### src/rtl/strobe_capture_reg.sv
// rtl/strobe_capture_reg.sv - strobe-qualified capture register with event counter
//
// Captures a WIDTH-bit bus under control of an asynchronous strobe. Both the
// strobe and the data pass through equal-depth synchroniser chains so that
// captured data stays aligned with the strobe level it accompanied.
//
// Ports:
//   clk        system clock, rising-edge
//   rst_n      asynchronous active-low reset
//   strobe     asynchronous capture strobe
//   d          asynchronous data, sampled alongside strobe
//   mode       00 level-transparent, 01 rising, 10 falling, 11 both edges
//   clr        synchronous clear of q, cap_count, ovf (wins over an event)
//   q          captured data
//   cap_pulse  one-cycle pulse per capture event
//   cap_count  saturating capture event count
//   ovf        sticky: event seen while cap_count at maximum
module strobe_capture_reg #(
  parameter int WIDTH       = 8,
  parameter int SYNC_STAGES = 2,
  parameter int CNT_W       = 8
) (
  input  logic             clk,
  input  logic             rst_n,
  input  logic             strobe,
  input  logic [WIDTH-1:0] d,
  input  logic [1:0]       mode,
  input  logic             clr,
  output logic [WIDTH-1:0] q,
  output logic             cap_pulse,
  output logic [CNT_W-1:0] cap_count,
  output logic             ovf
);

  localparam logic [1:0] MODE_LEVEL   = 2'b00;
  localparam logic [1:0] MODE_RISING  = 2'b01;
  localparam logic [1:0] MODE_FALLING = 2'b10;
  localparam logic [1:0] MODE_BOTH    = 2'b11;

  localparam logic [CNT_W-1:0] CNT_MAX = {CNT_W{1'b1}};

  logic [SYNC_STAGES-1:0] s_sync;
  logic [WIDTH-1:0]       d_sync [SYNC_STAGES];
  logic                   s_prev;

  logic             s_s;
  logic [WIDTH-1:0] d_s;
  logic             rise;
  logic             fall;
  logic             evt;
  logic             load;

  // Synchronisers and edge-history flop. Never touched by clr so that a
  // clear cannot fabricate or swallow a later transition.
  always_ff @(posedge clk or negedge rst_n) begin
    if (!rst_n) begin
      s_sync <= '0;
      for (int i = 0; i < SYNC_STAGES; i++) begin
        d_sync[i] <= '0;
      end
      s_prev <= 1'b0;
    end else begin
      s_sync    <= {s_sync[SYNC_STAGES-2:0], strobe};
      d_sync[0] <= d;
      for (int i = 1; i < SYNC_STAGES; i++) begin
        d_sync[i] <= d_sync[i-1];
      end
      s_prev <= s_s;
    end
  end

  assign s_s  = s_sync[SYNC_STAGES-1];
  assign d_s  = d_sync[SYNC_STAGES-1];
  assign rise = s_s & ~s_prev;
  assign fall = ~s_s & s_prev;

  // Event qualification. Level mode counts the rising edge as its event even
  // though the register itself is transparent for the whole high phase.
  always_comb begin
    evt  = 1'b0;
    load = 1'b0;
    case (mode)
      MODE_LEVEL: begin
        evt  = rise;
        load = s_s;
      end
      MODE_RISING: begin
        evt  = rise;
        load = rise;
      end
      MODE_FALLING: begin
        evt  = fall;
        load = fall;
      end
      MODE_BOTH: begin
        evt  = rise | fall;
        load = rise | fall;
      end
      default: begin
        evt  = 1'b0;
        load = 1'b0;
      end
    endcase
  end

  always_ff @(posedge clk or negedge rst_n) begin
    if (!rst_n) begin
      q         <= '0;
      cap_pulse <= 1'b0;
      cap_count <= '0;
      ovf       <= 1'b0;
    end else if (clr) begin
      // A coincident event is deliberately dropped.
      q         <= '0;
      cap_pulse <= 1'b0;
      cap_count <= '0;
      ovf       <= 1'b0;
    end else begin
      cap_pulse <= evt;
      if (load) begin
        q <= d_s;
      end
      if (evt) begin
        if (cap_count != CNT_MAX) begin
          cap_count <= cap_count + 1'b1;
        end else begin
          ovf <= 1'b1;
        end
      end
    end
  end

endmodule

### config.mk
export PLATFORM = asap7
export DESIGN_NAME = strobe_capture_reg
export DESIGN_NICKNAME = d
export VERILOG_FILES = /design/src/rtl/strobe_capture_reg.sv
export SDC_FILE = /design/constraint.sdc
export NUM_CORES = 1
export LEC_CHECK = 0
export ABC_CLOCK_PERIOD_IN_PS = 360
export BUFFER_PORTS_ARGS = -buffer_cell BUFx4_ASAP7_75t_R
export CORE_ASPECT_RATIO = 1.1
export CORE_MARGIN = 1
export CORE_UTILIZATION = 54
export CORNER = TC
export CTS_CLUSTER_DIAMETER = 5
export CTS_CLUSTER_SIZE = 10
export DETAILED_ROUTE_END_ITERATION = 16
export MAX_ROUTING_LAYER = M5
export PLACE_DENSITY_LB_ADDON = 0.05
export SLEW_MARGIN = 20
export SYNTH_ARGS = -nofsm -noshare
export SYNTH_HDL_FRONTEND = slang
export SYNTH_SLANG_ARGS = --single-unit
### constraint.sdc
# times in ps, capacitances in fF
create_clock -name clk -period 360 [get_ports clk]
set_input_delay 72 -clock clk [delete_from_list [all_inputs] [get_ports clk]]
set_output_delay 72 -clock clk [all_outputs]
set_load 1 [all_outputs]
==> flow_summary.yaml, run 1 <==
floorplanning:
  start_util_pct: 57.8
  die_h_um: 8.56
  rows: 23
  io_pins: 32
  dieArea_um2: 68.2
  die_w_um: 7.96
  core-area_um2: 36.6
place:
  globalplace.congestion: 0.544
  post-place-ws_ps: 69.5
  port-buffer-count: 31
  hpwl_um: 253
logic_synthesis:
  synthDistinctLibCells: 18
  avgSynthCellArea_um2: 0.168
  netlist_area_um2: 21.1
  synth_top_cell_by_area: "DFFASRHQNx1"
  yosysMostFrequentCell: "DFFASRHQNx1"
  synth_common_cells: "37 x DFFASRHQNx1, 32 x INVx1, 13 x OA211x2"
  synthArstFlopShare_pct: 100
  synth_top_area_share_pct: 66.4
  synth-seq-cells: 37
  yosysWarnings: 1
  yosysSeqAreaShare_pct: 66.4
  synthCells: 126
  synth_ff_type: "DFFASRHQNx1"
  yosys-top-cells-area: "DFFASRHQNx1 66%, OA211x2 7.2%, INVx1 6.6%, NAND2x1 3.7%, OAI21x1 2.2%"
layout:
  seq_area_um2: 14.0
  area_delta_synth_final_pct: 30.6
  final_util_pct: 75.5
  layout-drive-gt1-share_pct: 29.8
  nNetsFinal: 211
  antenna_cells: 0
  multiInputGateArea_um2: 5.44
  fill_cells: 194
clocking:
  path_clk_slew_ps: 36
  cts.repair.resized: 0
  ctsHoldBuffers: 0
  cts.sinks: 37
  clockBufferDepth: 2
  clk_latency_ps: 53
  cts_setup_buffers: 0
  cts_tree: "done"
  htreeDepth: 2
  cts_root_buf: "BUFx2"
  cts_buffers: 5
critical_path:
  critPathKind: "register to register"
  cp_slowest_cell: "DFFASRHQNx1"
  worstPathArrival_ps: 337
  cp.required_ps: 401
  critPathMaxFanout: 7
  critPathBufInv: 0
  startpoint_type: "register"
  crit_chain: "OR4x2, OR5x1, OA21x2, XNOR2x2, AND2x2"
  cp_top_family: "simple AND/OR/NAND/NOR gates"
  endpoint_kind: "register"
  cpPeakStageDelay_ps: 82
route:
  drt_first_pass_iters: 3
  wl_per_cell_um: 1.32
  dr.first_iter.drc_count: 70
  ant_nets: 0
  post_drt_via_cell_ratio: 5.18
  drc: 0
  vias: 1263
  wirelength_um: 322
sta:
  fin_ws_ps: 64.2
  finalSetupTns_ps: 0
  maxSlewHeadroom_pct: 60.0
  rsz0062_at_grt: "no"
  fmax_ghz: 3.38
  finClkSkew_ps: 4.83
  setup_viol: 0
  fin_crit_sh_pct: 82.2
  hold_violations: 0
  slew_violations: 0
  fin_crit_ps: 296
  worst_slew_pin_slew_ps: 128
pwr:
  vdd_ir_drop_max_mv: 5.37
  power_per_cell_area_mw_per_mm2: 6660
  leakagePower_nw: 18.1
hold_path:
  hold_class: "input port to register"
grt:
  track_usage_pct: 8.61
  grt_max_degree: 38
  grt_overflow: 0
  grt_pass1_wl_um: 566
  grt_pass1_vias: 1299
run_status:
  status: "completed"
job:
  cap_violations: 0
## cell families (layout without fill, tap and decap cells)
logic type                Yosys count  in the layout  synth area share [%]
AOI/OAI and AO/OA                  25             25                  13.2
buffers and inverters              35             71                  7.66
and+or+nand+nor                    27             27                  11.8
DFF                                37             37                  66.4
other                               1             37                 0.207
xor gates and xnor gates            1              1                 0.759
## power breakdown
group | internal, mW | total [mW] | switching [mW] | leakage [nW]
logic | 0.0134 | 0.0283 | 0.0149 | 11.3
registers | 0.0917 | 0.0945 | 0.00275 | 6.11
clock network | 0.0196 | 0.0611 | 0.0415 | 0.614
## flip-flops by register name, summed over array words and instances (netlist names)
register / flops
d_s: 8
s_prev: 1
d_sync: 8
cap_count: 8
q: 8
cap_pulse: 1
s_sync: 2
ovf: 1
## final timing paths
| kind | slack, ps | end | depth (start not counted) | start |
|---|---|---|---|---|
| worst max-delay path | 64 | cap_count[0] | 5 | cap_count[0] |
| min in group asynchronous | 26 | d_sync[15] | 1 | rst_n |
| max in group asynchronous | 304 | d_s[0] | 1 | rst_n |
| worst min-delay path | 21 | d_sync[14] | 1 | d[6] |
| worst max register to register | 64 | cap_count[0] | 5 | cap_count[0] |
| worst min register to register | 40 | d_s[2] | 1 | d_sync[10] |
## metal layers
metal	routed length, um	up-vias	share of wire [%]	global-route usage (%)
M7	0	-	0	-
M6	0	0	0	-
M5	9	0	2.8	2.06
M4	33	18	10	3.63
M3	166	72	52	13.3
M2	112	669	35	13.5
M1	-	504	-	-
## area by class of cell
class / instances / area share [%]
Tie cell: 37 / 5.86
Tap cell: 46 / 4.86
Clock inverter: 2 / 0.634
Sequential cell: 37 / 50.8
Clock buffer: 6 / 1.58
Timing Repair Buffer: 31 / 11.5
Multi-Input combinational cell: 53 / 19.7
Inverter: 32 / 5.07
## stage by stage
| stage | cell area (um2) | std cells | hold WS [ps] | power (mW) |
|---|---|---|---|---|
| after floorplan | 22.7 | 162 | 46.6 | 0.113 |
| after global placement | 27.0 | 236 | 46.7 | 0.125 |
| after detailed placement | 27.0 | 236 | 47.0 | 0.126 |
| after CTS | 27.6 | 244 | 19.9 | 0.185 |
| after global routing | 27.6 | 244 | 16.0 | 0.190 |
| final | 27.6 | 244 | 20.6 | 0.184 |
## cells in the final DEF (no fill, tap or decap), drive strengths merged, types with 2 or more instances in the layout
master     instances
BUF               37
DFFASRHQN         37
OAI21              4
NAND2              9
INV               34
NOR2               5
OR5                2
AND3               4
OR3                3
OA211             13
AO21               4
OA21               3
TIEHI             37
OR4                3
Note: power is estimated with default switching activity, not from simulation.
==> run 2, diff against run 1 <==
- ABC_CLOCK_PERIOD_IN_PS: 360 -> 260
- CORE_UTILIZATION: 54 -> 49
- clock period: 360 -> 260 ps (I/O delays scaled with it)
==> run 2 against run 1 <==
Sequential power rose by 38%. Clock power rose by 37%. Core utilization fell by 5.5 points. Highest routed layer unchanged. Largest power group unchanged. First-iteration DRC count fell by 49%. Clock-buffer cell count did not move. Via count rose by 8.8%.
==> flow_summary.yaml, run 2 (synthesized netlist as in run 1, its figures left out) <==
sta:
  fin_crit_sh_pct: 99.0
  worst_slew_pin_slew_ps: 87.7
  fin_ws_ps: 2.47
  setup_viol: 0
  finClkSkew_ps: 5.36
  fmax_ghz: 3.88
  hold_violations: 0
  slew_violations: 0
  fin_crit_ps: 258
  rsz0062_at_grt: "yes"
  maxSlewHeadroom_pct: 72.6
clocking:
  clockBufferDepth: 2
  cts.sinks: 37
  clk_latency_ps: 53
  cts_tree: "done"
  cts_root_buf: "BUFx2"
  cts_buffers: 5
  htreeDepth: 2
  path_clk_slew_ps: 35
grt:
  grt_pass1_wl_um: 573
  gr-max-usage-layer: "M3"
  grt_use_m3_pct: 12.8
  grt_max_degree: 38
  m4_usage_pct: 2.68
  grt_overflow: 0
  track_usage_pct: 8.18
  use_m2_pct: 12.8
  grt_pass1_vias: 1343
route:
  wirelength_um: 337
  drt_first_pass_iters: 4
  dr.first_iter.drc_count: 36
  post_drt_via_cell_ratio: 5.13
  drc: 0
  ant_nets: 0
  vias: 1374
  wl_per_cell_um: 1.26
pwr:
  leakagePower_nw: 20.7
  clkPwrFrac_pct: 32.4
  seq_power_share_pct: 50.4
  pwr-share-comb_pct: 17.2
  p_sw_mw: 0.0821
  p_int_mw: 0.176
  switching_share_pct: 31.8
  vdd_ir_drop_max_mv: 2.06
  power_per_cell_area_mw_per_mm2: 8800
hold_path:
  hold_class: "input port to async pin"
floorplanning:
  die_w_um: 8.26
  core-area_um2: 41.9
  dieArea_um2: 73.4
  io_pins: 32
  die_h_um: 8.89
  rows: 25
  start_util_pct: 50.4
critical_path:
  worstPathArrival_ps: 297
  critPathMaxFanout: 5
  crit_chain: "OR4x2, OR5x1, OA21x2, XNOR2x2, AND2x2"
  cp.required_ps: 299
  startpoint_type: "register"
  cpPeakStageDelay_ps: 67
  critPathKind: "register to register"
  endpoint_kind: "register"
  reg2reg_depth: 5
  cp_slowest_cell: "DFFASRHQNx1"
place:
  globalplace.congestion: 0.548
  hpwl_um: 260
  port-buffer-count: 31
  placed_cell_area_um2: 27.9
  post-place-ws_ps: 0.405
layout:
  layout-drive-gt1-share_pct: 36.2
  antenna_cells: 0
  final_cell_mix: "37 x DFFASRHQNx1, 37 x TIEHIx1, 32 x INVx1"
  area_delta_synth_final_pct: 38.9
  fin_area_um2: 29.3
  nNetsFinal: 231
job:
  cap_violations: 0
run_status:
  status: "completed"
-- run 2: cell count changes in the layout (fill, tap and decap cells not counted) --
cell	change
BUFx2	+9
BUFx3	+11
-- run 2: final timing paths --
path	to	slack [ps]	from
worst max-delay path	cap_count[0]	2	cap_count[1]
worst min-delay path	q[0]	8	rst_n
worst max register to register	cap_count[0]	2	cap_count[1]
worst min register to register	d_s[2]	42	d_sync[10]
max in group asynchronous	cap_count[5]	223	rst_n
min in group clk	ovf	13	clr
-- run 2: power groups by stage --
stage / registers, mW / logic (mW) / clock network, mW
floorplan: 0.135 / 0.0222 / 0
global placement: 0.134 / 0.0415 / 0
detailed placement: 0.134 / 0.0422 / 0
CTS: 0.130 / 0.0446 / 0.0860
global route: 0.131 / 0.0471 / 0.0896
finish: 0.130 / 0.0443 / 0.0836
-- run 2: layout make-up --
cell class              count  area (um2)
flip-flops and latches     37        14.0
fillers                   226        12.6
clock inverters             2       0.175
inverters                  32        1.40
multi-input cells          53        5.44
clock buffers               6       0.437
repair buffers             51        4.78
tie cells                  37        1.62
well taps                  50        1.46
-- run 2: worst max-delay path: cells and delay by family (launching register included) --
kind             cells  cell delay (ps)
flip-flops           1               67
AO/OA/AOI/OAI        1               28
AND/OR/NAND/NOR      3              119
XOR/XNOR             1               31
-- run 2: repair_timing --
item	4_1_cts	5_1_grt
pin swaps	1	1
setup buffers	1	1
endpoints found under the hold margin	9	0
setup endpoints to repair	3	3
gates resized for setup	0	0
hold buffers	9	0
-- run 2: stage by stage --
step	power [mW]	utilization (%)	std cells	hold slack (ps)	TNS, ps
floorplan	0.157	-	162	30.8	-32.6
global placement	0.176	66.5	249	47.3	0
detailed placement	0.177	66.5	249	47.7	0
CTS	0.261	69.8	267	8.00	0
global route	0.267	70.0	268	5.52	-4.87
finish	0.258	70.0	268	8.31	0
-- run 2: metal layers --
layer / routed length, um / part of all wire, %
M5: 16 / 4.7
M7: 0 / 0
M4: 24 / 7.1
M3: 175 / 52
M2: 120 / 36
M6: 0 / 0
